--- config.mk ---
export PLATFORM = asap7
export DESIGN_NAME = ycbcr2rgb_pp_flat
export DESIGN_NICKNAME = d
export VERILOG_FILES = /design/src/rtl/ycbcr2rgb_pp_if.sv /design/src/rtl/ycbcr2rgb_pp.sv /design/src/flat_wrapper.sv
export SDC_FILE = /design/constraint.sdc
export NUM_CORES = 1
export LEC_CHECK = 0
export ABC_AREA = 0
export BUFFER_PORTS_ARGS = -buffer_cell BUFx2_ASAP7_75t_R
export CAP_MARGIN = 20
export CORE_UTILIZATION = 55
export CORNER = TC
export CTS_BUF_LIST = BUFx8_ASAP7_75t_R BUFx16f_ASAP7_75t_R
export DETAILED_ROUTE_END_ITERATION = 10
export GPL_TIMING_DRIVEN = 0
export PLACE_DENSITY_LB_ADDON = 0.12
export SYNTH_ARGS = -nofsm -noshare
export SYNTH_HDL_FRONTEND = slang
export SYNTH_SLANG_ARGS = --single-unit
--- constraint.sdc ---
# times in ps, capacitances in fF
create_clock -name clk -period 2500 [get_ports clk]
set_input_delay 125 -clock clk [delete_from_list [all_inputs] [get_ports clk]]
set_output_delay 125 -clock clk [all_outputs]
set_load 0.5 [all_outputs]
--- src/rtl/ycbcr2rgb_pp_if.sv ---
// Row-in / pixel-out bundle for ycbcr2rgb_pp.
// The master side supplies rows of 8 YCbCr pixels; the slave side returns serial RGB pixels.
interface ycbcr2rgb_pp_if;
    logic        enable;
    logic [23:0] data_in [7:0];
    logic        in_ready;
    logic [23:0] data_out;
    logic        enable_out;
    logic        overflow;

    modport master (
        output enable,
        output data_in,
        input  in_ready,
        input  data_out,
        input  enable_out,
        input  overflow
    );

    modport slave (
        input  enable,
        input  data_in,
        output in_ready,
        output data_out,
        output enable_out,
        output overflow
    );
endinterface

--- src/rtl/ycbcr2rgb_pp.sv ---
// Ping-pong row buffer feeding a 3-stage YCbCr->RGB converter, one pixel per clock out.
// Define YCBCR2RGB_SAT_EN to clamp results to 0..255; otherwise they wrap to 8 bits.
module ycbcr2rgb_pp (
    input  logic          clk,
    input  logic          rst,
    ycbcr2rgb_pp_if.slave io
);

`ifdef YCBCR2RGB_SAT_EN
    localparam int RW = 12;
`else
    localparam int RW = 8;
`endif

    typedef enum logic {IDLE, DRAIN} state_t;

    state_t      state_q, state_d;
    logic [2:0]  cnt_q, cnt_d;
    logic [1:0]  full_q, full_d;
    logic        wptr_q, wptr_d;
    logic        rptr_q, rptr_d;
    logic        ovf_q, ovf_d;
    logic        in_ready, wr_en, issue;

    logic [23:0] rd_pix [8];
    logic [23:0] pix;

    logic signed [23:0] cb_off, cr_off;
    logic        v1_q, v1_d;
    logic [7:0]  y1_q, y1_d;
    logic signed [23:0] mr_q, mr_d, mgb_q, mgb_d, mgr_q, mgr_d, mb_q, mb_d;

    logic signed [24:0] y_ext, sr, sg, sb;
    logic        v2_q, v2_d;
    logic signed [RW-1:0] r2_q, r2_d, g2_q, g2_d, b2_q, b2_d;

    logic        en_q, en_d;
    logic [23:0] dout_q, dout_d;

    assign in_ready = ~(full_q[0] & full_q[1]);
    assign wr_en    = io.enable & in_ready;

    // Each pixel column owns a two-entry store, one entry per bank.
    genvar gi;
    generate
        for (gi = 0; gi < 8; gi++) begin : g_bank
            logic [23:0] mem_q [2];
            always_ff @(posedge clk) begin
                if (wr_en) begin
                    mem_q[wptr_q] <= io.data_in[gi];
                end
            end
            assign rd_pix[gi] = mem_q[rptr_q];
        end
    endgenerate

    assign pix = rd_pix[cnt_q];

    // Bank bookkeeping and reader FSM next state; the freed bank only becomes
    // writable after the edge that clears its flag, since in_ready uses full_q.
    always_comb begin
        state_d = state_q;
        cnt_d   = cnt_q;
        full_d  = full_q;
        wptr_d  = wptr_q;
        rptr_d  = rptr_q;
        ovf_d   = ovf_q;
        issue   = 1'b0;
        if (io.enable && !in_ready) begin
            ovf_d = 1'b1;
        end
        if (wr_en) begin
            full_d[wptr_q] = 1'b1;
            wptr_d         = ~wptr_q;
        end
        case (state_q)
            IDLE: begin
                if (full_q[rptr_q]) begin
                    state_d = DRAIN;
                    cnt_d   = 3'd0;
                end
            end
            DRAIN: begin
                issue = 1'b1;
                cnt_d = cnt_q + 3'd1;
                if (cnt_q == 3'd7) begin
                    full_d[rptr_q] = 1'b0;
                    rptr_d         = ~rptr_q;
                    if (!full_q[~rptr_q]) begin
                        state_d = IDLE;
                    end
                end
            end
            default: state_d = IDLE;
        endcase
    end

    always_comb begin
        cr_off = $signed({16'd0, pix[23:16]}) - 24'sd128;
        cb_off = $signed({16'd0, pix[15:8]}) - 24'sd128;
        v1_d   = issue;
        y1_d   = pix[7:0];
        mr_d   = cr_off * 24'sd11485;
        mgb_d  = cb_off * 24'sd2819;
        mgr_d  = cr_off * 24'sd5850;
        mb_d   = cb_off * 24'sd14516;
    end

    // Y is aligned to the 13 fractional bits; +4096 rounds before the shift.
    always_comb begin
        y_ext = $signed({4'd0, y1_q, 13'd0});
        sr    = y_ext + $signed({mr_q[23], mr_q}) + 25'sd4096;
        sg    = y_ext - $signed({mgb_q[23], mgb_q}) - $signed({mgr_q[23], mgr_q}) + 25'sd4096;
        sb    = y_ext + $signed({mb_q[23], mb_q}) + 25'sd4096;
        v2_d  = v1_q;
        r2_d  = RW'(sr >>> 13);
        g2_d  = RW'(sg >>> 13);
        b2_d  = RW'(sb >>> 13);
    end

`ifdef YCBCR2RGB_SAT_EN
    function automatic logic [7:0] sat8(input logic signed [11:0] v);
        if (v < 0) begin
            return 8'h00;
        end else if (v > 255) begin
            return 8'hFF;
        end
        return v[7:0];
    endfunction
`endif

    always_comb begin
        en_d   = v2_q;
        dout_d = dout_q;
        if (v2_q) begin
`ifdef YCBCR2RGB_SAT_EN
            dout_d = {sat8(b2_q), sat8(g2_q), sat8(r2_q)};
`else
            dout_d = {b2_q, g2_q, r2_q};
`endif
        end
    end

    always_ff @(posedge clk or negedge rst) begin
        if (!rst) begin
            state_q <= IDLE;
            cnt_q   <= 3'd0;
            full_q  <= 2'b00;
            wptr_q  <= 1'b0;
            rptr_q  <= 1'b0;
            ovf_q   <= 1'b0;
            v1_q    <= 1'b0;
            y1_q    <= 8'd0;
            mr_q    <= '0;
            mgb_q   <= '0;
            mgr_q   <= '0;
            mb_q    <= '0;
            v2_q    <= 1'b0;
            r2_q    <= '0;
            g2_q    <= '0;
            b2_q    <= '0;
            en_q    <= 1'b0;
            dout_q  <= 24'd0;
        end else begin
            state_q <= state_d;
            cnt_q   <= cnt_d;
            full_q  <= full_d;
            wptr_q  <= wptr_d;
            rptr_q  <= rptr_d;
            ovf_q   <= ovf_d;
            v1_q    <= v1_d;
            y1_q    <= y1_d;
            mr_q    <= mr_d;
            mgb_q   <= mgb_d;
            mgr_q   <= mgr_d;
            mb_q    <= mb_d;
            v2_q    <= v2_d;
            r2_q    <= r2_d;
            g2_q    <= g2_d;
            b2_q    <= b2_d;
            en_q    <= en_d;
            dout_q  <= dout_d;
        end
    end

    assign io.in_ready   = in_ready;
    assign io.data_out   = dout_q;
    assign io.enable_out = en_q;
    assign io.overflow   = ovf_q;

endmodule

--- src/flat_wrapper.sv ---
// flat-port wrapper written by rule: the top's interface ports become plain ports
module ycbcr2rgb_pp_flat 
  (clk, rst, io_enable, io_data_in, io_in_ready, io_data_out, io_enable_out, io_overflow);
  ycbcr2rgb_pp_if io_i ();
  input  logic clk;
  input  logic rst;
  input wire logic [$bits(io_i.enable)-1:0] io_enable;
  input wire logic [$bits(io_i.data_in)-1:0] io_data_in;
  output wire logic [$bits(io_i.in_ready)-1:0] io_in_ready;
  output wire logic [$bits(io_i.data_out)-1:0] io_data_out;
  output wire logic [$bits(io_i.enable_out)-1:0] io_enable_out;
  output wire logic [$bits(io_i.overflow)-1:0] io_overflow;
  assign io_i.enable = io_enable;
  assign io_i.data_in = {>>{io_data_in}};
  assign io_in_ready = io_i.in_ready;
  assign io_data_out = io_i.data_out;
  assign io_enable_out = io_i.enable_out;
  assign io_overflow = io_i.overflow;
  ycbcr2rgb_pp u_core (.clk(clk), .rst(rst), .io(io_i));
endmodule
**Word level (Yosys, flattened, before mapping)**

Memory sizes are Yosys's and may differ from the RTL's.
Cells that the tools add are included.

- Memories: 8
- RAM bits: 384
- Word-level logic and storage cells: 85
- Output and inout port bits: 27
- Register bits after elaboration: 149

- Bitwise logic cells: 10
- Add/sub/neg operators: 10
- $mul: 4
- $lt $le $gt $ge: 6
- Equality and inequality tests: 2
- Mux-type cells: 23
- Reduce and logical (&&, ||, !) cells: 4

Memory list:

| memory | depth | width | read ports | clocked after Yosys merged registers in | wr ports | line | RTL |
|---|---|---|---|---|---|---|---|
| u_core.g_bank[0].mem_q | 2 | 24 | 1 | 0 | 1 | ycbcr2rgb_pp.sv:47 | `logic [23:0] mem_q [2];` |
| u_core.g_bank[1].mem_q | 2 | 24 | 1 | 0 | 1 | ycbcr2rgb_pp.sv:47 |  |
| u_core.g_bank[2].mem_q | 2 | 24 | 1 | 0 | 1 | ycbcr2rgb_pp.sv:47 |  |
| u_core.g_bank[3].mem_q | 2 | 24 | 1 | 0 | 1 | ycbcr2rgb_pp.sv:47 |  |
| u_core.g_bank[4].mem_q | 2 | 24 | 1 | 0 | 1 | ycbcr2rgb_pp.sv:47 |  |
| u_core.g_bank[5].mem_q | 2 | 24 | 1 | 0 | 1 | ycbcr2rgb_pp.sv:47 |  |
| +2 memories | -- | -- | -- | -- | -- | -- |  |

Operators with widths:

| operator | count |
|---|---|
| $bmux W24 S3 | 1 |
| $add A21 B14 Y21 const B | 3 |
| $mux W24 | 2 |
| $add A21 B21 Y21 | 2 |
| $sub A21 B21 Y21 | 2 |
| $mul A9 B13 Y21 const B | 1 |
| $mul A9 B15 Y21 const B | 1 |
| $mul A9 B13 Y20 const B | 1 |
| $mul A9 B13 Y19 const B | 1 |
| $sub A8 B8 Y9 const B | 2 |
| $mux W1 | 12 |
| $lt A1 B2 Y1 const B | 3 |
| $mux W2 | 3 |
| $pmux W3 S2 | 1 |
| $ge A4 B4 Y1 const B | 1 |
| $not A1 Y1 | 4 |
| $not A3 Y4 | 1 |
| $add A3 B1 Y3 const B | 1 |
| $eq A3 B3 Y1 const B | 1 |
| $logic_and A1 B1 Y1 | 3 |
| $mux W3 | 1 |
| $and A1 B1 Y1 | 2 |
| $and A2 B2 Y2 | 1 |
| $demux W1 S1 | 2 |
| 6 further kinds | 7 |

**Longest topological paths before layout**

Gate-level depths: netlist (run 1).

- Word-level depth: 9
- Gate-level depth with buffers: 25
- Depth with buffers taken out: 22

**Worst setup path before layout (run 1)**

No wires, ideal clock.

- Kind: register -> register
- From: reg u_core.cnt_q[1]
- To: reg u_core.mb_q[18]
- Stages on the path, launching flop included: 24
- Library setup time: 18.9 ps
- Buffers on the path: 5
- Path slack: 1578.5 ps
- Data required time: 2481.1 ps
- Arrival time: 902.7 ps
- Cells stage by stage: DFFASRHQNx1 BUFx4f OR2x2 BUFx4f BUFx2 BUFx2 OA221x2 OAI21x1 NAND2x1 INVx2 BUFx2 FAx1 INVx1 FAx1 FAx1 FAx1 AND4x1 OA221x2 OA21x2 AOI221x1 OAI22x1 AO32x1 AO21x1 XOR2x2

- Longest elaborated chain between the ends: 6

Ends and longest elaborated chain:

| what | line | RTL |
|---|---|---|
| from (decl) | ycbcr2rgb_pp.sv:18 | `logic [2:0] cnt_q, cnt_d;` |
| from (signal assigned) | ycbcr2rgb_pp.sv:166 | `cnt_q <= cnt_d;` |
| $not A3 Y4 (implied by the code) | ycbcr2rgb_pp.sv:57 | `assign pix = rd_pix[cnt_q];` |
| $bmux W24 S3 | ycbcr2rgb_pp.sv:57 |  |
| $mux W24 (implied by the code) (2 in series) | ycbcr2rgb_pp.sv:57 |  |
| $sub A8 B8 Y9 | ycbcr2rgb_pp.sv:100 | `cb_off = $signed({16'd0, pix[15:8]}) - 24'sd128;` |
| $mul A9 B13 Y19 | ycbcr2rgb_pp.sv:106 | `mb_d = cb_off * 24'sd14516;` |
| net u_core.mb_d[18] | ycbcr2rgb_pp.sv:31 | `logic signed [23:0] mr_q, mr_d, mgb_q, mgb_d, mgr_q, mgr_d, mb_q, mb_d;` |
| to (signal assigned) | ycbcr2rgb_pp.sv:176 | `mb_q <= mb_d;` |
| to (decl) | ycbcr2rgb_pp.sv:31 |  |

The timed path passes the listed nets, and every way through them passes these cells. The select of a mux whose other input is x is not followed.
A chain may end at the register's enable or synchronous reset.

**Worst setup path in the final report (run 1)**

- From: reg u_core.rptr_q
- To: reg u_core.mb_q[18]

- Longest elaborated chain between the ends: 6
- Elaborated cells between the ends (all ways): 13
- Those cells by class: add/sub: 1; mul: 1; mux: 3; memory: 8

Ends and longest elaborated chain:

| what | line | RTL |
|---|---|---|
| from (decl) | ycbcr2rgb_pp.sv:21 | `logic rptr_q, rptr_d;` |
| from (signal assigned) | ycbcr2rgb_pp.sv:169 | `rptr_q <= rptr_d;` |
| $mem_v2 Z2 W24 | -- |  |
| $bmux W24 S3 (*) | ycbcr2rgb_pp.sv:57 |  |
| $mux W24 (implied by the code) (*) (2 in series) | ycbcr2rgb_pp.sv:57 |  |
| $sub A8 B8 Y9 (*) | ycbcr2rgb_pp.sv:100 |  |
| $mul A9 B13 Y19 (*) | ycbcr2rgb_pp.sv:106 |  |
| net u_core.mb_d[18] | ycbcr2rgb_pp.sv:31 |  |

The timed path passes the listed nets; every way through them passes the cells marked *. The select of a mux whose other input is x is not followed.

==> run_results.csv, run 1 <==
group,metric,value,unit
drt,wl_per_cell,2.77,µm
timing,final_max_slew_viol_count,0,
drt,drc,0,
die,initial_utilization,55.4,%
cells_and_area,nFillCells,4121,
cts,clk_latency,104,ps
synth,synth_warnings,1,
critical_path,slowest_stage,"FAx1",
critical_path,r2r_slack,1374,ps
cts,clk_pin_slew_worst_paths,19,ps
grt,grt_pass1_vias,28781,
drt,wl,11.1,mm
timing,setup_viol,0,
critical_path,worstPathRequired,2583,ps
die,dieArea,912,µm²
critical_path,path_max_fanout,12,
drt,dr.pass1.iters,5,
synth,synth_cell_types,48,
cts,cts_buffers,28,
placement,dp_hpwl,8.80,mm
critical_path,worstSetupEndpointType,"register",
cts,cts_tree,"done",
die,rows,104,
critical_path,cp-start-kind,"register",
synth,yosys_most_used_dff,"DFFHQNx1",
cts,cts_hold_buf,0,
cts,ctsRootBufferMaster,"BUFx8",
die,die_x,30.2,µm
timing,fin_crit_sh,45.0,%
timing,fin_setup_tns,0,ps
synth,ys_ff_latch,510,
synth,yosys-top-cells-area,"DFFHQNx1, AO21x1, DFFASRHQNx1",
synth,synth_seq_area_share,36.5,%
synth,synthesis.area,437,µm²
cts,postCtsSetupRepairBufs,0,
die,core,790,µm²
synth,syn_inst,3341,
drt,postRouteAntennaNets,0,
synth,syn_area_per_cell,0.131,µm²
critical_path,critPathBufInv,7,
worst_hold_path,hp-class,"input port to async pin",
timing,min_period,1126,ps
synth,yosysTopAreaCellShare,25.6,%
run_status,outcome,"finished clean",
critical_path,crit_chain,"BUFx6f, BUFx2, BUFx2, BUFx2, OA211x2, NOR2x1, AOI22x1, NAND2x1, INVx2, BUFx2, FAx1, INVx1, FAx1, FAx1, FAx1, AND4x1, OA31x2, OA21x2, AOI221x1, OAI22x1, AO32x1, AO21x1, XOR2x2",
flow_run,max_cap_viol_count,0,
cts,clk_path_buf_depth,3,
timing,hold_viol_final,0,
synth,synth_top_area_cell,"DFFHQNx1",
synth,yosysMostFrequentCell,"AO21x1",
timing,grt_setup_unrepaired,"no",
cts,clkSinkCount,510,
cells_and_area,area_delta_synth_final,9.44,%
grt,grt_start_max_net_pins,60,
timing,max_freq,888,MHz
critical_path,cp_top_family,"adder cells",
critical_path,max_stage_delay,108,ps
placement,place.gp.congestion,0.624,
drt,via_count,31580,
cts,cts_resized,0,
die,die_h,30.2,µm
cells_and_area,final_nets,3983,
synth,ys_top_cells_by_count,"AO21x1, DFFHQNx1, NOR2x1",
drt,first_iter_violations,672,
cts,h-tree-depth,1,
timing,slew_headroom,56.6,%
critical_path,critPathKind,"register to register",
synth,async_flop_share,24.7,%
critical_path,worstPathArrival,1209,ps
placement,port_buffers,221,
grt,globalRouteOverflowTotal,0,
drt,via_per_inst,7.90,
timing,worst_pin_slew,139,ps
die,ioPinCount,222,
cells_and_area,antenna_cells,0,
grt,grt_pass1_wl,16.3,mm
cells_and_area,drive_gt1_share,35.8,%
grt,grt_use_total,14.4,%
timing,final.setup_skew,12.4,ps
==> per-layer routing <==
layer,track usage (%),up-vias,routed length (µm)
M7,0,-,0
M6,0,0,1
M5,2.54,2,319
M4,3.57,259,1260
M3,32.3,2090,5820
M2,31.0,17642,3680
M1,-,11587,-
==> per-stage QoR <==
stage / std cells / utilization, % / worst slack [ps] / hold slack, ps / instance area, µm²
floorplan: 3466 / - / 1578 / 46.6 / 443
global placement: 3948 / 59.0 / 1409 / 57.4 / 466
detailed placement: 3950 / 59.2 / 1403 / 59.2 / 467
CTS: 4000 / 60.6 / 1398 / 16.4 / 479
global route: 4000 / 60.6 / 1347 / 17.4 / 479
finish: 4000 / 60.6 / 1374 / 24.2 / 479
==> area by class of cell <==
type	count	area (µm²)	area share [%]
Sequential cell	510	160	33.4
Clock buffer	32	9.54	1.99
Clock inverter	18	1.63	0.341
Multi-Input combinational cell	2313	248	51.8
Inverter	301	13.2	2.77
Tie cell	126	5.51	1.15
Buffer	216	16.3	3.40
Tap cell	261	7.61	1.59
Timing Repair Buffer	223	17.0	3.56
==> kinds of logic after synthesis <==
kind of cell	share of synthesized area, %
compound gates	25.0
xor+xnor	8.08
simple gates	19.3
fa+ha+maj	4.33
flops	36.5
other cells	0.0100
buf+inv	6.75
==> registers in the layout, summed over array words and instances (netlist names), 2 cells and up <==
| signal | count |
|---|---|
| u_core.mr_q | 13 |
| u_core.y1_q | 8 |
| u_core.b2_q | 8 |
| u_core.io.data_out | 24 |
| u_core.mgr_q | 16 |
| u_core.g2_q | 8 |
| u_core.g_bank.mem_q | 384 |
| u_core.r2_q | 8 |
| u_core.full_q | 2 |
| u_core.mgb_q | 20 |
| u_core.mb_q | 9 |
| u_core.cnt_q | 3 |
==> path summary, 6_finish.rpt <==
path / start / endpoint / depth (start not counted)
worst min register to register: u_core.v1_q$_DFF_PN0_ / u_core.en_d$_DFF_PN0_ / 1
worst max-delay path: u_core.rptr_q$_DFFE_PN0P_ / u_core.mb_q[18]$_DFF_PN0_ / 23
max in group asynchronous: rst / u_core.mgb_q[3]$_DFF_PN0_ / 2
worst min-delay path: rst / u_core.io.enable_out$_DFF_PN0_ / 1
min in group clk: io_data_in[162] / u_core.g_bank[6].mem_q[1][18]$_DFFE_PP_ / 2
worst max register to register: u_core.rptr_q$_DFFE_PN0P_ / u_core.mb_q[18]$_DFF_PN0_ / 23
==> worst register-to-register path, stage by stage, from the launching register on <==
cell and delay, ps:
DFFASRHQNx1 76, BUFx6f 33, BUFx2 37, BUFx2 48
BUFx2 48, OA211x2 53, NOR2x1 25, AOI22x1 43
NAND2x1 59, INVx2 30, BUFx2 50, FAx1 111
INVx1 46, FAx1 77, FAx1 50, FAx1 87
AND4x1 54, OA31x2 35, OA21x2 21, AOI221x1 19
OAI22x1 27, AO32x1 30, AO21x1 22, XOR2x2 23
==> placed cells by master, fill, tap and decap left out, types with 6 or more instances in the layout <==
cell / instances
AND2x2: 258
AND3x1: 50
AND4x1: 14
AO21x1: 583
AO221x1: 24
AO22x1: 13
AO32x1: 18
AOI21x1: 17
AOI221x1: 6
AOI22x1: 17
BUFx16f: 27
BUFx2: 418
BUFx3: 12
DFFASRHQNx1: 126
DFFHQNx1: 384
FAx1: 69
INVx1: 299
INVx2: 7
MAJx2: 37
NAND2x1: 174
NOR2x1: 372
OA211x2: 125
OA21x2: 126
OA221x2: 30
OA22x2: 7
OA31x2: 7
OAI21x1: 36
OAI22x1: 7
OR2x2: 29
OR3x1: 44
TIEHIx1: 126
XNOR2x2: 156
XOR2x2: 61
Power of run 1 is left out: the tool's default activity adds up to more than one toggle a clock period on the data nets, which glitch-free logic cannot reach.
==> run 2, diff against run 1 <==
--- a/config.mk
+++ b/config.mk
@@ -5,7 +5,7 @@
 export SDC_FILE = /design/constraint.sdc
 export NUM_CORES = 1
 export LEC_CHECK = 0
-export ABC_AREA = 0
+export ABC_AREA = 1
 export BUFFER_PORTS_ARGS = -buffer_cell BUFx2_ASAP7_75t_R
 export CAP_MARGIN = 20
 export CORE_UTILIZATION = 55
==> constraint.sdc (replaced) <==
# times in ps, capacitances in fF
create_clock -name clk -period 1020 [get_ports clk]
set_input_delay 51 -clock clk [delete_from_list [all_inputs] [get_ports clk]]
set_output_delay 51 -clock clk [all_outputs]
set_load 0.5 [all_outputs]
==> run_results.csv, run 2 <==
group,metric,value,unit
run_status,outcome,"finished clean",
cts,h-tree-depth,1,
critical_path,critPathKind,"register to register",
critical_path,r2r_cells,27,
synth,yosys-top-cells-area,"DFFHQNx1, AO21x1, NOR2x1",
synth,synth_cell_types,47,
drt,postRouteAntennaNets,0,
grt,globalRouteOverflowTotal,0,
timing,min_period,974,ps
placement,port_buffers,221,
critical_path,path_depth,27,
timing,max_freq,1030,MHz
drt,via_count,35783,
drt,first_iter_violations,530,
timing,hold_viol_final,0,
cts,cts_tree,"done",
synth,synth_seq_area_share,34.9,%
cells_and_area,final_cell_mix,"BUFx2, AO21x1, NOR2x1",
critical_path,max_stage_delay,87,ps
drt,wl_per_cell,2.40,µm
critical_path,slowest_stage,"DFFASRHQNx1",
critical_path,critPathBufInv,9,
critical_path,worstSetupEndpointType,"register",
die,die_x,30.8,µm
cts,clk_latency,113,ps
die,core,824,µm²
timing,slew_headroom,52.0,%
cts,clk_pin_slew_worst_paths,20,ps
placement,dp_cells,4215,
synth,yosys_most_used_dff,"DFFHQNx1",
synth,syn_inst,3601,
grt,grt_pass1_wl,18.0,mm
cells_and_area,final_common_cell,"BUFx2",
die,rows,106,
worst_hold_path,min_from,"io_data_in[82]",
cells_and_area,largest-register,"u_core.g_bank.mem_q",
drt,dr.pass1.iters,4,
placement,placed_area,488,µm²
drt,drt-m2-wl,4.06,mm
critical_path,cp-start-kind,"register",
critical_path,worstPathArrival,1051,ps
grt,grt_start_max_net_pins,58,
cells_and_area,nFillCells,4286,
worst_hold_path,whs_endpoint,"u_core.g_bank[3].mem_q[0][10]$_DFFE_PP_",
critical_path,path_max_fanout,10,
synth,ys_top_cells_by_count,"AO21x1, NOR2x1, DFFHQNx1",
cells_and_area,final_nets,4972,
cts,cts_buffers,28,
placement,dp_hpwl,8.83,mm
grt,grt_use_total,14.9,%
drt,wl,12.0,mm
cells_and_area,drive_gt1_share,33.1,%
synth,syn_area_per_cell,0.127,µm²
synth,ys_ff_latch,510,
synth,synthesis.area,458,µm²
synth,synthAdderAreaFrac,3.31,%
cts,clkSinkCount,510,
placement,place.gp.congestion,0.608,
timing,fin_setup_tns,0,ps
timing,final.setup_skew,21.4,ps
drt,wl_m4,1.24,mm
cells_and_area,largest_reg_flops,384,
synth,synth_top_area_cell,"DFFHQNx1",
critical_path,crit_top_cell,"XOR2x2",
worst_hold_path,min_path_cells,4,
critical_path,worstPathRequired,1098,ps
synth,yosysMostFrequentCell,"AO21x1",
drt,m3_length,6.30,mm
critical_path,r2r_slack,46,ps
synth,yosys.area_share.simple,23.1,%
timing,final_max_slew_viol_count,0,
critical_path,r2r_end,"u_core.mgr_q[16]$_DFF_PN0_",
cells_and_area,antenna_cells,0,
synth,async_flop_share,24.7,%
cts,clk_path_buf_depth,3,
drt,via_per_inst,7.16,
critical_path,cp_top_family,"buffers and inverters",
cts,ctsRootBufferMaster,"BUFx8",
cells_and_area,area_delta_synth_final,21.1,%
die,ioPinCount,222,
synth,yosysTopAreaCellShare,24.5,%
drt,drc,0,
synth,synth-compound-area-share,25.5,%
timing,worst_pin_slew,154,ps
cells_and_area,fin_cells,4996,
timing,fin_crit_sh,95.4,%
die,die_h,30.8,µm
die,initial_utilization,55.5,%
critical_path,r2r_start,"u_core.rptr_q$_DFFE_PN0P_",
timing,grt_setup_unrepaired,"no",
synth,synth_comb_area_leader,"compound AO/OA/AOI/OAI gates",
die,dieArea,951,µm²
synth,synthXorXnorAreaFrac,6.27,%
grt,grt_pass1_vias,33146,
worst_hold_path,hp-class,"input port to register",
timing,timing.hold.ws,3.89,ps
flow_run,max_cap_viol_count,0,
synth,synth_warnings,1,
cells_and_area,fin_area,554,µm²
timing,setup_viol,0,
[run 2: changes by cell type in the layout (fill, tap and decap cells not counted), sizes merged, moves of 121 or more]
cell   previous run  this run
AND2            258        83
AO21            583       721
AOI21            17       199
BUF             471      1169
NOR2            372       617
OA211           125         4
OAI21            36       184
XNOR2           158        31
[run 2: cell type report]
| class | count | area, µm² | area share (%) |
|---|---|---|---|
| clock buffer | 36 | 10.5 | 1.90 |
| tap | 266 | 7.76 | 1.40 |
| inverter | 337 | 15.4 | 2.78 |
| clock inverter | 16 | 2.60 | 0.468 |
| sequential | 510 | 160 | 28.8 |
| timing repair buffer | 952 | 70.3 | 12.7 |
| tie | 126 | 5.51 | 0.994 |
| buffer | 181 | 15.8 | 2.85 |
| multi-input combinational | 2572 | 267 | 48.1 |
[run 2: logic make-up after synthesis]
| logic type | count (synthesis) |
|---|---|
| compound gates | 1177 |
| xor+xnor | 178 |
| fa+ha+maj | 77 |
| buf+inv | 518 |
| flops | 510 |
| other cells | 1 |
| simple gates | 1140 |
[run 2: layer usage]
layer / global-route usage, % / share of wire (%)
M2: 32.6 / 34
M5: 3.15 / 3.2
M7: 0 / 0
M4: 2.81 / 10
M3: 33.4 / 53
M6: 0 / 0
[run 2: stage by stage]
| step | worst slack, ps | util (%) |
|---|---|---|
| after detailed placement | -54.8 | 59.2 |
| after global routing | 6.20 | 67.3 |
| after global placement | -51.7 | 59.1 |
| after CTS | 15.8 | 67.2 |
| final | 46.4 | 67.3 |
| after floorplan | 85.0 | - |
[run 2: timing repair]
item | in CTS | in global routing
resized for setup | 0 | 0
pin swaps | 2 | 1
setup buffers | 5 | 1
endpoints found under the hold margin | 421 | 16
setup endpoints to repair | 10 | 4
hold buffers | 712 | 11
[run 2: tightest hold or removal path, cell delays in order]
cell	delay (ps)
BUFx2	15
BUFx2	19
BUFx2	21
AO21x1	21
[run 2: how the worst max path moves through the flow]
stage	startpoint	end	slack, ps
global placement	u_core.rptr_q$_DFFE_PN0P_	u_core.mgr_q[16]$_DFF_PN0_	-52
finish	u_core.rptr_q$_DFFE_PN0P_	u_core.mgr_q[16]$_DFF_PN0_	46
detailed placement	u_core.rptr_q$_DFFE_PN0P_	u_core.mgr_q[16]$_DFF_PN0_	-55
global route	u_core.rptr_q$_DFFE_PN0P_	u_core.mgr_q[16]$_DFF_PN0_	6
floorplan	u_core.rptr_q$_DFFE_PN0P_	u_core.mgr_q[16]$_DFF_PN0_	85
CTS	u_core.rptr_q$_DFFE_PN0P_	u_core.mgr_q[16]$_DFF_PN0_	16
Power of run 2 is left out for the same reason.
==> run 3, diff against run 2 <==
--- a/config.mk
+++ b/config.mk
@@ -7,10 +7,10 @@
 export LEC_CHECK = 0
 export ABC_AREA = 1
 export BUFFER_PORTS_ARGS = -buffer_cell BUFx2_ASAP7_75t_R
-export CAP_MARGIN = 20
-export CORE_UTILIZATION = 55
+export CELL_PAD_IN_SITES_DETAIL_PLACEMENT = 1
+export CELL_PAD_IN_SITES_GLOBAL_PLACEMENT = 1
+export CORE_UTILIZATION = 45
 export CORNER = TC
-export CTS_BUF_LIST = BUFx8_ASAP7_75t_R BUFx16f_ASAP7_75t_R
 export DETAILED_ROUTE_END_ITERATION = 10
 export GPL_TIMING_DRIVEN = 0
 export PLACE_DENSITY_LB_ADDON = 0.12
==> run_results.csv, run 3 (synthesis results as in run 2) <==
group,metric,value,unit
cts,h-tree-depth,1,
timing,fin_ws,39.6,ps
critical_path,worstPathArrival,1065,ps
die,die_x,33.9,µm
timing,final_max_slew_viol_count,0,
die,rows,117,
critical_path,slowest_stage,"FAx1",
timing,slew_headroom,39.4,%
grt,grt_pass1_vias,34392,
drt,dr.pass1.iters,5,
run_status,outcome,"finished clean",
critical_path,max_stage_delay,94,ps
cells_and_area,antenna_cells,0,
die,dieArea,1150,µm²
critical_path,r2r_cells,27,
drt,wl_m4,1.15,mm
critical_path,worstPathRequired,1105,ps
critical_path,worstSetupEndpointType,"register",
timing,min_period,980,ps
die,ioPinCount,222,
cells_and_area,final_nets,4949,
die,initial_utilization,45.5,%
timing,fin_crit_sh,96.1,%
cts,clk_pin_slew_worst_paths,22,ps
cells_and_area,nFillCells,7523,
timing,hold_viol_final,0,
drt,m3_length,7.46,mm
grt,grt_start_max_net_pins,46,
critical_path,crit_start,"u_core.rptr_q$_DFFE_PN0P_",
grt,globalRouteOverflowTotal,0,
timing,setup_viol,0,
cells_and_area,final_cell_mix,"BUFx2, AO21x1, NOR2x1",
placement,port_buffers,221,
critical_path,r2r_end,"u_core.mgr_q[16]$_DFF_PN0_",
die,core,1010,µm²
cells_and_area,drive_gt1_share,32.8,%
timing,final.setup_skew,16.1,ps
drt,via_count,36210,
placement,place.gp.congestion,0.598,
cts,ctsRootBufferMaster,"BUFx8",
cells_and_area,final_common_cell,"BUFx2",
cells_and_area,largest_reg_flops,384,
die,die_h,33.9,µm
critical_path,r2r_start,"u_core.rptr_q$_DFFE_PN0P_",
worst_hold_path,hp-class,"input port to register",
critical_path,critPathKind,"register to register",
drt,drt-m2-wl,4.93,mm
critical_path,cp-start-kind,"register",
cts,cts_tree,"done",
cells_and_area,area_delta_synth_final,20.8,%
cells_and_area,fin_area,553,µm²
grt,grt_use_total,14.1,%
placement,placed_area,489,µm²
drt,postRouteAntennaNets,0,
cells_and_area,largest-register,"u_core.g_bank.mem_q",
placement,preCtsSetupSlack,-79.8,ps
drt,wl_per_cell,2.78,µm
drt,drc,0,
timing,max_freq,1020,MHz
grt,grt_pass1_wl,20.2,mm
cts,clk_latency,111,ps
timing,grt_setup_unrepaired,"no",
drt,via_per_inst,7.24,
timing,fin_setup_tns,0,ps
cts,clk_path_buf_depth,3,
cts,clkSinkCount,510,
cts,cts_buffers,30,
timing,worst_pin_slew,194,ps
placement,dp_hpwl,9.82,mm
drt,first_iter_violations,555,
critical_path,r2r_slack,40,ps
flow_run,max_cap_viol_count,0,
critical_path,path_max_fanout,10,
critical_path,critical_path.endpoint,"u_core.mgr_q[16]$_DFF_PN0_",
drt,wl,13.9,mm
==> run 3: critical path: cells and delay by family (launching register included) <==
family / cells / cell delay (ps)
AOI/OAI and AO/OA: 5 / 111
DFF: 1 / 62
xor gates and xnor gates: 4 / 145
buffers and inverters: 9 / 259
and+or+nand+nor: 6 / 135
adders and majority gates: 3 / 221
==> run 3: layout make-up <==
| class | instances | area (µm²) | share of cell area, % |
|---|---|---|---|
| clock buffer | 41 | 11.3 | 2.05 |
| sequential | 510 | 160 | 28.9 |
| timing repair buffer | 927 | 68.5 | 12.4 |
| buffer | 181 | 15.8 | 2.86 |
| multi-input combinational | 2572 | 267 | 48.2 |
| inverter | 337 | 15.4 | 2.79 |
| tie | 126 | 5.51 | 0.997 |
| tap | 293 | 8.54 | 1.55 |
| clock inverter | 15 | 1.46 | 0.264 |
==> run 3: stage by stage <==
stage | utilization [%] | cells | hold WS [ps]
after floorplan | - | 3726 | 29.8
after global placement | 48.5 | 4240 | 54.9
after detailed placement | 48.5 | 4242 | 56.2
after CTS | 54.8 | 4984 | 0.0648
after global routing | 54.9 | 5002 | -0.00314
final | 54.9 | 5002 | 2.46
==> run 3: layer usage <==
layer  up-vias  global-route usage [%]  share of wire, %
M6           0                       0                 0
M2       20500                    31.2                36
M3        1897                    32.5                54
M7           -                       0                 0
M4         247                    2.30               8.3
M1       13566                       -                 -
M5           0                    1.92               2.4
==> run 3: how the worst min path moves through the flow <==
stage                     startpoint                                 endpoint  cells after the start
2_1_floorplan                    rst                 u_core.b2_q[0]$_DFF_PN0_                      0
3_3_place_gp   u_core.v1_q$_DFF_PN0_                    u_core.en_d$_DFF_PN0_                      1
3_5_place_dp   u_core.v1_q$_DFF_PN0_                    u_core.en_d$_DFF_PN0_                      1
4_1_cts              io_data_in[185]  u_core.g_bank[7].mem_q[1][17]$_DFFE_PP_                      4
5_1_grt              io_data_in[190]  u_core.g_bank[7].mem_q[1][22]$_DFFE_PP_                      4
6_report             io_data_in[172]   u_core.g_bank[7].mem_q[0][4]$_DFFE_PP_                      4
==> run 3: what timing repair did <==
| item | in CTS | in global routing |
|---|---|---|
| pin swaps | 1 | 3 |
| hold endpoints to repair | 431 | 17 |
| resized for setup | 0 | 1 |
| endpoints found under the setup margin | 10 | 6 |
| hold buffers | 682 | 13 |
| setup buffers | 4 | 5 |
Power of run 3 is left out for the same reason.
